## src/rtl/aes_round_sched.sv

```systemverilog
// aes_round_sched: sequencing controller for an AES-128 encryption core.
//
// Takes a new cipher key and starts round-key expansion in the key generator.
// Takes plaintext blocks and steps the datapath through the initial
// AddRoundKey and rounds 1..NUM_ROUNDS. Presents the result through a
// valid/ready handshake. This block owns cur_round, so the key generator and
// the round datapath always see the same round index.
//
// Ports:
//   clk              system clock, all state on the rising edge
//   n_rst            asynchronous active-low reset
//   key_valid        new key present on the rx key bus
//   key_ready        controller accepts a key this cycle (IDLE only)
//   blk_valid        plaintext block present
//   blk_ready        controller accepts a block this cycle
//   chg_key          to key generator: load rx key and run expansion
//   change_key_done  from key generator: expansion complete
//   pre_add          enable the initial AddRoundKey with the original key
//   round_en         enable one cipher round in the datapath
//   last_round       final round, datapath bypasses MixColumns
//   cur_round[3:0]   round index to key generator and datapath
//   out_valid        ciphertext valid
//   out_ready        downstream accepts ciphertext
//   key_loaded       expanded key available for use
//   key_err          sticky: key expansion timed out
//   busy             controller not in IDLE
//
// NUM_ROUNDS must be at most 15 so the 4-bit round index never wraps.
// WAIT_LIMIT must be at most 255 so it fits the 8-bit wait counter.

module aes_round_sched #(
  parameter int NUM_ROUNDS = 10,
  parameter int WAIT_LIMIT = 255
) (
  input  logic       clk,
  input  logic       n_rst,
  input  logic       key_valid,
  output logic       key_ready,
  input  logic       blk_valid,
  output logic       blk_ready,
  output logic       chg_key,
  input  logic       change_key_done,
  output logic       pre_add,
  output logic       round_en,
  output logic       last_round,
  output logic [3:0] cur_round,
  output logic       out_valid,
  input  logic       out_ready,
  output logic       key_loaded,
  output logic       key_err,
  output logic       busy
);

  localparam logic [3:0] LP_LAST_ROUND = 4'(NUM_ROUNDS);
  localparam logic [7:0] LP_WAIT_LIM   = 8'(WAIT_LIMIT);

  typedef enum logic [2:0] {
    S_IDLE,
    S_KEY_EXP,
    S_PRE_ADD,
    S_ROUND,
    S_OUTPUT
  } state_t;

  state_t     r_state;
  state_t     w_nxt_state;
  logic [3:0] r_cur_round;
  logic [3:0] w_nxt_round;
  logic [7:0] r_wait_cnt;
  logic [7:0] w_nxt_wait;
  logic       r_key_loaded;
  logic       w_nxt_loaded;
  logic       r_key_err;
  logic       w_nxt_err;

  // Moore outputs, registered from the next state so they change cleanly
  // on the same edge as the state register.
  logic       r_chg_key;
  logic       r_pre_add;
  logic       r_round_en;
  logic       r_last_round;
  logic       r_out_valid;
  logic       r_busy;

  logic       w_idle;

  assign w_idle = (r_state == S_IDLE);

  // A coincident key wins over a block, so blk_ready is withheld while
  // key_valid is high; otherwise the block source would believe its block
  // was taken when the controller actually went off to expand the key.
  assign key_ready = w_idle;
  assign blk_ready = w_idle && r_key_loaded && !key_valid;

  assign chg_key    = r_chg_key;
  assign pre_add    = r_pre_add;
  assign round_en   = r_round_en;
  assign last_round = r_last_round;
  assign cur_round  = r_cur_round;
  assign out_valid  = r_out_valid;
  assign key_loaded = r_key_loaded;
  assign key_err    = r_key_err;
  assign busy       = r_busy;

  always_comb begin
    w_nxt_state  = r_state;
    w_nxt_round  = r_cur_round;
    w_nxt_wait   = r_wait_cnt;
    w_nxt_loaded = r_key_loaded;
    w_nxt_err    = r_key_err;
    case (r_state)
      S_IDLE: begin
        if (key_valid) begin
          // A fresh key invalidates the old expansion and any prior error.
          w_nxt_state  = S_KEY_EXP;
          w_nxt_loaded = 1'b0;
          w_nxt_err    = 1'b0;
          w_nxt_wait   = 8'd0;
        end else if (blk_valid && r_key_loaded) begin
          w_nxt_state = S_PRE_ADD;
          w_nxt_round = 4'd0;
        end
      end
      S_KEY_EXP: begin
        // done is checked first so a completion on the timeout cycle counts.
        if (change_key_done) begin
          w_nxt_state  = S_IDLE;
          w_nxt_loaded = 1'b1;
        end else if (r_wait_cnt == LP_WAIT_LIM) begin
          w_nxt_state  = S_IDLE;
          w_nxt_err    = 1'b1;
          w_nxt_loaded = 1'b0;
        end else begin
          w_nxt_wait = r_wait_cnt + 8'd1;
        end
      end
      S_PRE_ADD: begin
        w_nxt_state = S_ROUND;
        w_nxt_round = 4'd1;
      end
      S_ROUND: begin
        // The index stops at the last round and is held through OUTPUT.
        if (r_cur_round == LP_LAST_ROUND) begin
          w_nxt_state = S_OUTPUT;
        end else begin
          w_nxt_round = r_cur_round + 4'd1;
        end
      end
      S_OUTPUT: begin
        if (out_ready) begin
          w_nxt_state = S_IDLE;
          w_nxt_round = 4'd0;
        end
      end
      default: begin
        w_nxt_state = S_IDLE;
        w_nxt_round = 4'd0;
      end
    endcase
  end

  always_ff @(posedge clk or negedge n_rst) begin
    if (!n_rst) begin
      r_state      <= S_IDLE;
      r_cur_round  <= 4'd0;
      r_wait_cnt   <= 8'd0;
      r_key_loaded <= 1'b0;
      r_key_err    <= 1'b0;
      r_chg_key    <= 1'b0;
      r_pre_add    <= 1'b0;
      r_round_en   <= 1'b0;
      r_last_round <= 1'b0;
      r_out_valid  <= 1'b0;
      r_busy       <= 1'b0;
    end else begin
      r_state      <= w_nxt_state;
      r_cur_round  <= w_nxt_round;
      r_wait_cnt   <= w_nxt_wait;
      r_key_loaded <= w_nxt_loaded;
      r_key_err    <= w_nxt_err;
      r_chg_key    <= (w_nxt_state == S_KEY_EXP);
      r_pre_add    <= (w_nxt_state == S_PRE_ADD);
      r_round_en   <= (w_nxt_state == S_ROUND);
      r_last_round <= (w_nxt_state == S_ROUND) && (w_nxt_round == LP_LAST_ROUND);
      r_out_valid  <= (w_nxt_state == S_OUTPUT);
      r_busy       <= (w_nxt_state != S_IDLE);
    end
  end

endmodule

```

## config.mk

```make
export PLATFORM = asap7
export DESIGN_NAME = aes_round_sched
export DESIGN_NICKNAME = d
export VERILOG_FILES = /design/src/rtl/aes_round_sched.sv
export SDC_FILE = /design/constraint.sdc
export NUM_CORES = 1
export LEC_CHECK = 0
export BUFFER_PORTS_ARGS = -buffer_cell BUFx2_ASAP7_75t_R
export CAP_MARGIN = 5
export CORE_MARGIN = 1
export CORE_UTILIZATION = 30
export CORNER = TC
export CTS_CLUSTER_DIAMETER = 10
export CTS_CLUSTER_SIZE = 10
export DETAILED_ROUTE_END_ITERATION = 8
export SLEW_MARGIN = 20
export SYNTH_ARGS = -nofsm -noshare
export SYNTH_HDL_FRONTEND = slang
export SYNTH_SLANG_ARGS = --single-unit
```

## constraint.sdc

```tcl
# times in ps, capacitances in fF
create_clock -name clk -period 510 [get_ports clk]
set_input_delay 102 -clock clk [delete_from_list [all_inputs] [get_ports clk]]
set_output_delay 102 -clock clk [all_outputs]
set_load 2 [all_outputs]
```

## Word-level counts from Yosys, hierarchy flattened

Cells that the tools add are included.

| word-level totals | value |
|---|---|
| bits in registers | 23 |
| output and inout bits | 14 |
| input port bits | 6 |

| operators by class | value |
|---|---|
| add/subtract/negate cells | 2 |
| reductions and logical operators | 11 |
| multiplexer cells | 23 |
| equality and inequality tests | 16 |

Operators by type and width:

| operator | count |
|---|---|
| $mux W8 | 3 |
| $pmux W4 S5 | 1 |
| $mux W3 | 6 |
| $mux W4 | 4 |
| $pmux W8 S2 | 1 |
| $pmux W3 S5 | 1 |
| $eq A3 B2 Y1 const B | 4 |
| $add A8 B1 Y8 const B | 1 |
| $eq A4 B4 Y1 const B | 2 |
| $eq A8 B8 Y1 const B | 1 |
| $ne A2 B2 Y1 const B | 4 |
| $reduce_and A4 Y1 | 2 |
| $eq A3 B1 Y1 const B | 2 |
| $eq A3 B3 Y1 const B | 2 |
| $mux W1 | 5 |
| $add A4 B1 Y4 const B | 1 |
| $logic_and A1 B1 Y1 | 4 |
| $pmux W1 S2 | 2 |
| $logic_not A3 Y1 | 1 |
| $ne A3 B3 Y1 const B | 1 |
| $reduce_and A3 Y1 | 1 |
| $reduce_bool A3 Y1 | 1 |
| $reduce_bool A2 Y1 | 1 |
| $logic_not A1 Y1 | 1 |

## Depth between registers and ports, before layout

Gate-level depths: netlist (run 1).

| depth | value |
|---|---|
| word-level depth | 6 |
| gate-level depth with buffers | 8 |
| depth with buffers taken out | 5 |

## Least setup slack after synthesis (run 1)

OpenSTA, ideal clock, no wires.

| timing | value |
|---|---|
| kind | reg-to-reg |
| start point | reg r_wait_cnt[0] |
| end point | reg r_wait_cnt[6] |
| buffers on the path | 3 |
| data required time | 489.5 ps |
| cell stages (with the launch flop) | 9 |
| setup slack | 206.9 ps |
| data arrival time | 282.6 ps |
| path through | DFFASRHQNx1 > BUFx6f > OR4x1 > BUFx6f > OA211x2 > AO221x1 > BUFx6f > NAND3x2 > AO221x2 |

| between the ends | value |
|---|---|
| word-level cells in the longest chain between the ends | 4 |

RTL lines:

| element | RTL line | text |
|---|---|---|
| start: declaration | 69 | `logic [7:0] r_wait_cnt;` |
| start signal: assignment | 178 | `r_wait_cnt <= w_nxt_wait;` |
| $add A8 B1 Y8 | 134 | `w_nxt_wait = r_wait_cnt + 8'd1;` |
| $mux W8 | 129 | `end else if (r_wait_cnt == LP_WAIT_LIM) begin` |
| $mux W8 | 126 | `if (change_key_done) begin` |
| $pmux W8 S2 | 111 | `case (r_state)` |

Parallel ways exist; a longest one is shown, timed or not. The select of a mux whose other input is x is not followed.
A chain may end at the register's enable or synchronous reset.

## Final worst setup path (run 1)

| timing | value |
|---|---|
| start point | reg r_state[0] |
| end point | out blk_ready |

| between the ends | value |
|---|---|
| word-level cells in the longest chain between the ends | 3 |

RTL lines:

| element | RTL line | text |
|---|---|---|
| start: declaration | 65 | `state_t r_state;` |
| start signal: assignment | 176 | `r_state <= w_nxt_state;` |
| $logic_not A3 Y1 | 87 | `assign w_idle = (r_state == S_IDLE);` |
| $logic_and A1 B1 Y1 (2 in a row) | 93 | `assign blk_ready = w_idle && r_key_loaded && !key_valid;` |
| end: declaration | 40 | `output logic blk_ready,` |

Every way passes these cells.

==> results.toml, run 1 <==
[outcome]
outcome = "completed"

[detailed_routing]
drtAntennaViolNets = 0
detailroute.via_count = 1421
wl_per_cell_um = 1.42
dr.first_iter.drc_count = 65
remaining_drc_errors = 0
dr.pass1.iters = 2
drt-total-wl_um = 343
viasPerCell = 5.87

[synthesis]
synth_area_um2 = 19.6
ys_ff_latch = 22
avgSynthCellArea_um2 = 0.132
yosysWarnings = 1
synth.distinct_cells = 31
yosys_most_used_dff = "DFFASRHQNx1"
syn-instance-count = 149
seq_area_frac_synth = 0.425
synthArstFlopShare = 1.00

[clock_tree]
postCtsHoldBufs = 0
cts_tree = "built"
cts_max_path_buffers = 2
cts.sinks = 22
cts-root-buf = "BUFx2"
postCtsSetupRepairBufs = 0
clk_pin_slew_ps = 41
post_cts_resized = 0
clkLatencyLatePin_ps = 50
numCtsBuffers = 3
htree_levels = 1

[sta]
slew_viol_final = 0
min_period_ps = 379
tightest_slew_ps = 98.0
maxSlewHeadroom = 0.694
hold_viol = 0
tns_ps = 0
hold_ws_ps = 57.6
max_freq_mhz = 2640
rsz0062_at_grt = "false"
fin_skew_ps = 5.04
fin_crit_sh = 0.744
finalSetupViolations = 0

[floorplan]
initial_core_util = 0.312
die-area_um2 = 102
row_count = 29
core_area_um2 = 63.0
die_h_um = 10.1
ioPinCount = 20
dieWidth_um = 10.1

[worst_hold_path]
hp-class = "in -> async"

[global_route]
grt_pass1_wl_um = 596
grt_max_degree = 23
grt_use_total = 0.0451
grt_overflow = 0
grt_pass1_vias = 1329

[critical_path]
crit_type = "reg -> out"
critPathMaxFanout = 11
crit_arrival_ps = 277
cp-end-kind = "primary output"
crit_required_ps = 408
crit_path_start_kind = "register"

[placed_design]
place.gp.congestion = 0.532
hpwl_um = 253
numPortBuffers = 19

[job]
maxCapViolations = 0

[final_layout]
n_fill_cell = 327
drive_gt1_frac = 0.261
fin_nets = 191
syn_to_final_growth_pct = 17.2
insertedDiodeCount = 0

[power]
sw_frac_of_total = 0.458
ir_drop_v = 0.00176
combPwrFrac = 0.539
p_int_w = 0.000127
clkPwrFrac = 0.100
power_density_mw_per_mm2 = 10200
switchingPower_w = 0.000107
p_leak_nw = 14.5
pwr-share-seq = 0.361
## metrics by stage
stage / cell area, um^2 / cells / setup slack, ps / utilization / power [W]
after global placement: 22.7 / 238 / 168 / 0.361 / 0.000213
after CTS: 23.0 / 242 / 128 / 0.365 / 0.000235
final: 23.0 / 242 / 131 / 0.365 / 0.000234
after floorplan: 20.6 / 170 / 207 / - / 0.000199
after detailed placement: 22.7 / 238 / 163 / 0.361 / 0.000213
after global routing: 23.0 / 242 / 116 / 0.365 / 0.000245
## state kept, by name, indices dropped and copies added (netlist names)
signal / flops
r_state: 2
pre_add: 1
round_en: 1
cur_round: 4
busy: 1
key_err: 1
key_loaded: 1
last_round: 1
out_valid: 1
chg_key: 1
r_wait_cnt: 8
## routing by layer
metal | vias to the layer above | track usage | routed length, um | share of wire
M4 | 15 | 0.0174 | 23 | 0.067
M5 | 0 | 0.0161 | 13 | 0.038
M1 | 555 | - | - | -
M7 | - | 0 | 0 | 0
M2 | 782 | 0.102 | 138 | 0.40
M3 | 69 | 0.0860 | 168 | 0.49
M6 | 0 | 0 | 0 | 0
## area by class of cell
class / instances / area, um^2 / area share
timing repair buffer: 19 / 1.39 / 0.0602
tap: 58 / 1.69 / 0.0735
sequential: 22 / 8.34 / 0.362
clock buffer: 3 / 0.219 / 0.00950
multi-input combinational: 86 / 9.00 / 0.391
tie: 22 / 0.962 / 0.0418
clock inverter: 1 / 0.0729 / 0.00317
inverter: 31 / 1.36 / 0.0589
## power by group through the flow
| stage | sequential, W | combinational [W] | clock (W) |
|---|---|---|---|
| after global routing | 0.0000860 | 0.000133 | 0.0000257 |
| after floorplan | 0.0000750 | 0.000124 | 0 |
| after global placement | 0.0000859 | 0.000127 | 0 |
| after CTS | 0.0000844 | 0.000127 | 0.0000243 |
| after detailed placement | 0.0000861 | 0.000126 | 0 |
| final | 0.0000845 | 0.000126 | 0.0000234 |
## worst max-delay path, cell delays in order (launching register included)
cell	delay, ps
DFFASRHQNx1	101
INVx1	49
OR4x1	46
INVx1	10
BUFx2	20
## cell families after synthesis
| family | count (synthesis) | share of synthesized area |
|---|---|---|
| and+or+nand+nor | 55 | 0.278 |
| other | 1 | 0.00223 |
| DFF | 22 | 0.425 |
| buffers and inverters | 40 | 0.115 |
| AOI/OAI and AO/OA | 30 | 0.172 |
| xor gates and xnor gates | 1 | 0.00817 |
## cell usage in the layout (no fill, tap or decap), types with 2 or more instances in the layout
master / count
OR2x2: 2
AO21x1: 8
TIEHIx1: 22
OAI22x1: 4
OAI21x1: 2
OR3x1: 9
DFFASRHQNx1: 22
AND3x1: 4
INVx1: 31
BUFx2: 22
AND4x1: 4
AND5x1: 2
AND4x2: 4
OA21x2: 7
OR4x1: 8
NAND2x1: 9
NOR2x1: 6
OA211x2: 4
AND2x2: 3
## synthesized netlist by cell type, drive strengths merged, types with 3 or more instances
library cell	count	area, um^2
AND4	8	0.875
OR3	9	0.787
AO21	8	0.700
AND2	3	0.262
AND3	4	0.350
INV	31	1.36
NAND2	9	0.787
OR2	3	0.292
OR4	9	0.933
OA211	4	0.467
DFFASRHQN	22	8.34
BUF	9	0.904
OAI22	4	0.583
NOR2	6	0.525
OA21	7	0.714
## path summary, 6_finish.rpt
check	from	end	slack, ps	cells after the start
hold / removal	n_rst	r_wait_cnt[2]	58	1
setup / recovery	r_state[0]	blk_ready	131	4
setup reg to reg	r_wait_cnt[0]	r_wait_cnt[6]	158	5
hold reg to reg	key_err	key_err	59	1
min in group clk	key_err	key_err	59	1
max in group asynchronous	n_rst	last_round	425	1
(Power assumes the default switching activity.)
==> run 2: changes to the inputs <==
==> constraint.sdc (replaced) <==
# times in ps, capacitances in fF
create_clock -name clk -period 350 [get_ports clk]
set_input_delay 70 -clock clk [delete_from_list [all_inputs] [get_ports clk]]
set_output_delay 70 -clock clk [all_outputs]
set_load 2 [all_outputs]
==> run 2 against run 1 <==
  * Via count rose by 3.6%
  * Register-to-register slack got worse by 130 ps
  * Cell area increased by 2.7%
  * Largest power group unchanged
  * Global-route usage up 0.15 points
  * Die area stayed put
  * Worst setup slack got worse by 100 ps
  * Final cell count increased by 2.5%
  * Core utilization is 1.0 points higher
==> results.toml, run 2 (synthesized netlist as in run 1, its figures left out) <==
[clock_tree]
clk_pin_slew_ps = 37
cts_tree = "built"
cts.sinks = 22
numCtsBuffers = 3
cts-root-buf = "BUFx2"
clkLatencyLatePin_ps = 48
cts_max_path_buffers = 2
post_cts_resized = 0
postCtsHoldBufs = 0
postCtsSetupRepairBufs = 0
htree_levels = 1

[detailed_routing]
wl_m4_um = 31
dr.first_iter.drc_count = 23
detailroute.via_count = 1472
remaining_drc_errors = 0
wl_m3_um = 178
drtAntennaViolNets = 0
wl_per_cell_um = 1.49
drt-total-wl_um = 370
dr.pass1.iters = 4
viasPerCell = 5.94
top_layer = "M5"
wl_m2_um = 145

[placed_design]
place.gp.congestion = 0.526
hpwl_um = 272
numPortBuffers = 19
placed_area_um2 = 23.3

[sta]
tightest_slew_ps = 101
fin_crit_sh = 0.926
hold_viol = 0
max_freq_mhz = 3090
rsz0062_at_grt = "false"
tns_ps = 0
min_period_ps = 324
maxSlewHeadroom = 0.686
slew_viol_final = 0
finalSetupViolations = 0
fin_skew_ps = 4.47

[floorplan]
ioPinCount = 20
row_count = 29
die_h_um = 10.1
dieWidth_um = 10.1
initial_core_util = 0.312
core_area_um2 = 63.0
die-area_um2 = 102

[outcome]
outcome = "completed"

[final_layout]
final_common_cell = "INVx1"
design_area_um2 = 23.6
syn_to_final_growth_pct = 20.4
multi_input_area_um2 = 9.00
fin_nets = 197
insertedDiodeCount = 0
ff_latch_area_um2 = 8.34
n_fill_cell = 353
drive_gt1_frac = 0.284
largest_reg_flops = 8
layout_common_cells = "31 x INVx1, 22 x DFFASRHQNx1, 22 x TIEHIx1, 22 x BUFx2"
largest-register = "r_wait_cnt"

[power]
power_density_mw_per_mm2 = 15400
ir_drop_v = 0.00287
p_leak_nw = 15.5

[critical_path]
crit_path_start_kind = "register"
cp-end-kind = "register"
crit_type = "reg -> reg"
crit_required_ps = 379
critPathMaxFanout = 8
crit_arrival_ps = 353

[global_route]
grt_max_degree = 23
grt_use_total = 0.0466
grt_overflow = 0
grt_pass1_vias = 1277
grt_pass1_wl_um = 608

[job]
maxCapViolations = 0

[worst_hold_path]
hp-class = "in -> async"
-- run 2: final timing paths --
| check | startpoint | slack (ps) | to | depth (start not counted) |
|---|---|---|---|---|
| worst min-delay path | n_rst | 28 | key_err | 1 |
| worst max-delay path | r_wait_cnt[3] | 26 | r_wait_cnt[2] | 6 |
| max in group asynchronous | n_rst | 295 | chg_key | 1 |
| min in group clk | change_key_done | 46 | key_loaded | 2 |
| worst min register to register | key_err | 59 | key_err | 1 |
| worst max register to register | r_wait_cnt[3] | 26 | r_wait_cnt[2] | 6 |
-- run 2: layer usage --
metal / global-route usage / vias to the layer above
M6: 0 / 0
M1: - / 566
M4: 0.0162 / 19
M5: 0.0169 / 0
M2: 0.110 / 797
M3: 0.0854 / 90
M7: 0 / -
-- run 2: metrics by stage --
stage / util / worst slack (ps) / hold slack [ps] / total power [W] / std cells
floorplan: - / 46.9 / 48.8 / 0.000290 / 170
global placement: 0.369 / 33.0 / 60.7 / 0.000326 / 244
detailed placement: 0.369 / 30.6 / 60.6 / 0.000326 / 244
CTS: 0.375 / 27.6 / 28.5 / 0.000366 / 248
global route: 0.375 / 18.5 / 28.9 / 0.000379 / 248
finish: 0.375 / 26.0 / 28.5 / 0.000364 / 248
-- run 2: area by class of cell --
type                       count  area share
multi-input combinational     86       0.380
sequential                    22       0.353
timing repair buffer          25      0.0808
tap                           58      0.0715
inverter                      31      0.0573
tie                           22      0.0407
clock buffer                   4      0.0166
-- run 2: power by group --
part / internal (W) / switching [W] / leakage, nW
Combinational: 0.0000956 / 0.000115 / 11.6
Sequential: 0.0000903 / 0.0000220 / 3.50
Clock: 0.0000184 / 0.0000226 / 0.443
Total: 0.000204 / 0.000160 / 15.5
-- run 2: critical path, cell delays in order (launching register included) --
cell,delay (ps)
DFFASRHQNx1,81
OR4x1,65
OA211x2,42
AO221x1,47
BUFx3,34
AND4x2,22
OAI22x1,12
==> run 3: changes to the inputs <==
--- a/config.mk
+++ b/config.mk
@@ -13,6 +13,7 @@
 export CTS_CLUSTER_DIAMETER = 10
 export CTS_CLUSTER_SIZE = 10
 export DETAILED_ROUTE_END_ITERATION = 8
+export SETUP_SLACK_MARGIN = 50.0
 export SLEW_MARGIN = 20
 export SYNTH_ARGS = -nofsm -noshare
 export SYNTH_HDL_FRONTEND = slang
==> constraint.sdc (replaced) <==
# times in ps, capacitances in fF
create_clock -name clk -period 290 [get_ports clk]
set_input_delay 72.5 -clock clk [delete_from_list [all_inputs] [get_ports clk]]
set_output_delay 72.5 -clock clk [all_outputs]
set_load 2 [all_outputs]
==> run 3 against run 2 <==
  * The flow now finishes with violations (setup timing)
  * Critical path depth did not move
  * Register-to-register slack got worse by 20 ps
  * First-iteration DRC count rose by 120%
  * Clock skew rose by 0.14 ps
  * Final cell count rose by 17%
  * Cell area rose by 19%
==> results.toml, run 3 (synthesized netlist as in run 1, its figures left out) <==
[power]
power_density_mw_per_mm2 = 19300
p_leak_nw = 23.9
ir_drop_v = 0.00394
power_w = 0.000543

[final_layout]
final_util = 0.447
fin_cells = 289
insertedDiodeCount = 0
syn_to_final_growth_pct = 43.4
final_common_cell = "BUFx3"
fin_nets = 238
drive_gt1_frac = 0.455
layout_common_cells = "45 x BUFx3, 26 x INVx1, 22 x DFFASRHQNx1, 22 x TIEHIx1, 14 x BUFx2"
largest_reg_flops = 8
largest-register = "r_wait_cnt"

[critical_path]
critPathMaxFanout = 4
reg2reg_setup_slack_ps = 6
r2r-start = "out_valid"
cp-end-kind = "primary output"
r2r_end = "r_wait_cnt[6]"
cpMostUsedCell = "BUFx3"
crit_type = "reg -> out"
critPathLaunch = "r_state[1]"
slowest_stage = "DFFASRHQNx1"
crit_path_start_kind = "register"
crit_required_ps = 218
crit_path_max_incr_delay_ps = 71
crit_arrival_ps = 239
rr_worst_depth = 6
path_cells = "BUFx3 -> NAND2x2 -> BUFx3 -> OR4x1 -> INVx1 -> BUFx3"

[detailed_routing]
wl_m2_um = 162
wl_m3_um = 205
wl_m4_um = 28
wl_per_cell_um = 1.41
detailroute.via_count = 1633
remaining_drc_errors = 0
viasPerCell = 5.65
dr.pass1.iters = 2
dr.first_iter.drc_count = 51
drt-total-wl_um = 408
drtAntennaViolNets = 0

[sta]
tns_ps = -21.9
slew_viol_final = 0
min_period_ps = 312
tightest_slew_ps = 100
setup_slack_ps = -21.9
maxSlewHeadroom = 0.688
fin_crit_sh = 1.08
rsz0062_at_grt = "true"
max_freq_mhz = 3210
hold_viol = 0
finalSetupViolations = 1
fin_skew_ps = 4.61

[clock_tree]
cts_tree = "built"
cts-root-buf = "BUFx2"
clk_pin_slew_ps = 41
cts.sinks = 22
numCtsBuffers = 3
postCtsHoldBufs = 0
clkLatencyLatePin_ps = 50
htree_levels = 1
cts_max_path_buffers = 2

[floorplan]
dieWidth_um = 10.1
die-area_um2 = 102
ioPinCount = 20
die_h_um = 10.1
core_area_um2 = 63.0
initial_core_util = 0.312
row_count = 29

[global_route]
grt_overflow = 0
grt_pass1_wl_um = 658
grt_use_total = 0.0502
grt_max_degree = 23
grt_pass1_vias = 1478

[job]
maxCapViolations = 0

[outcome]
violations = "setup timing"
outcome = "finished with violations"

[placed_design]
place.gp.congestion = 0.521
numPortBuffers = 19
hpwl_um = 296
dp.cells = 262

[worst_hold_path]
hp-class = "in -> async"
run 3: cell types whose count changed in the layout (fill, tap and decap cells not counted), moves of 2 or more:
cell	previous run	this run
BUFx3	6	45
BUFx6f	0	10
BUFx2	22	14
INVx1	31	26
INVx2	0	3
OR3x1	9	7
OR3x2	0	2
run 3: per-stage QoR:
step	cell area (um^2)	hold slack, ps	worst slack [ps]
final	28.2	28.8	-21.9
after floorplan	20.7	51.3	-11.1
after detailed placement	24.9	61.2	5.22
after CTS	27.2	29.9	-23.5
after global placement	24.9	60.4	5.86
after global routing	28.2	30.4	-30.6
run 3: how the worst max path moves through the flow:
| stage | endpoint | cells after the start |
|---|---|---|
| floorplan | r_wait_cnt[6] | 7 |
| CTS | blk_ready | 6 |
| finish | blk_ready | 6 |
| detailed placement | r_wait_cnt[3] | 6 |
| global route | blk_ready | 6 |
| global placement | r_wait_cnt[3] | 6 |
run 3: final cells by class:
class	count	area [um^2]
Fill cell	335	34.8
Multi-Input combinational cell	86	9.17
Sequential cell	22	8.34
Timing Repair Buffer	66	6.20
Tap cell	58	1.69
Inverter	31	1.50
Tie cell	22	0.962
Clock buffer	3	0.219
Clock inverter	1	0.0729
run 3: critical path, delay by kind of cell, from the launching register on:
kind	cells	cell delay (ps)
flops	1	71
simple gates	2	44
buf+inv	4	73
run 3: per-layer routing:
| layer | track usage | up-vias | share of wire |
|---|---|---|---|
| M1 | - | 648 | - |
| M4 | 0.0154 | 15 | 0.069 |
| M2 | 0.111 | 890 | 0.40 |
| M7 | 0 | - | 0 |
| M6 | 0 | 0 | 0 |
| M3 | 0.103 | 80 | 0.50 |
| M5 | 0.0139 | 0 | 0.029 |
run 3: power breakdown:
part / switching [W] / internal [W]
Clock: 0.0000294 / 0.0000122
Sequential: 0.0000160 / 0.000109
Combinational: 0.000172 / 0.000204
run 3: what timing repair did:
| item | 4_1_cts | 5_1_grt |
|---|---|---|
| gates resized for setup | 23 | 8 |
| setup buffers | 14 | 9 |
| pin swaps | 22 | 4 |
| endpoints found under the setup margin | 22 | 26 |
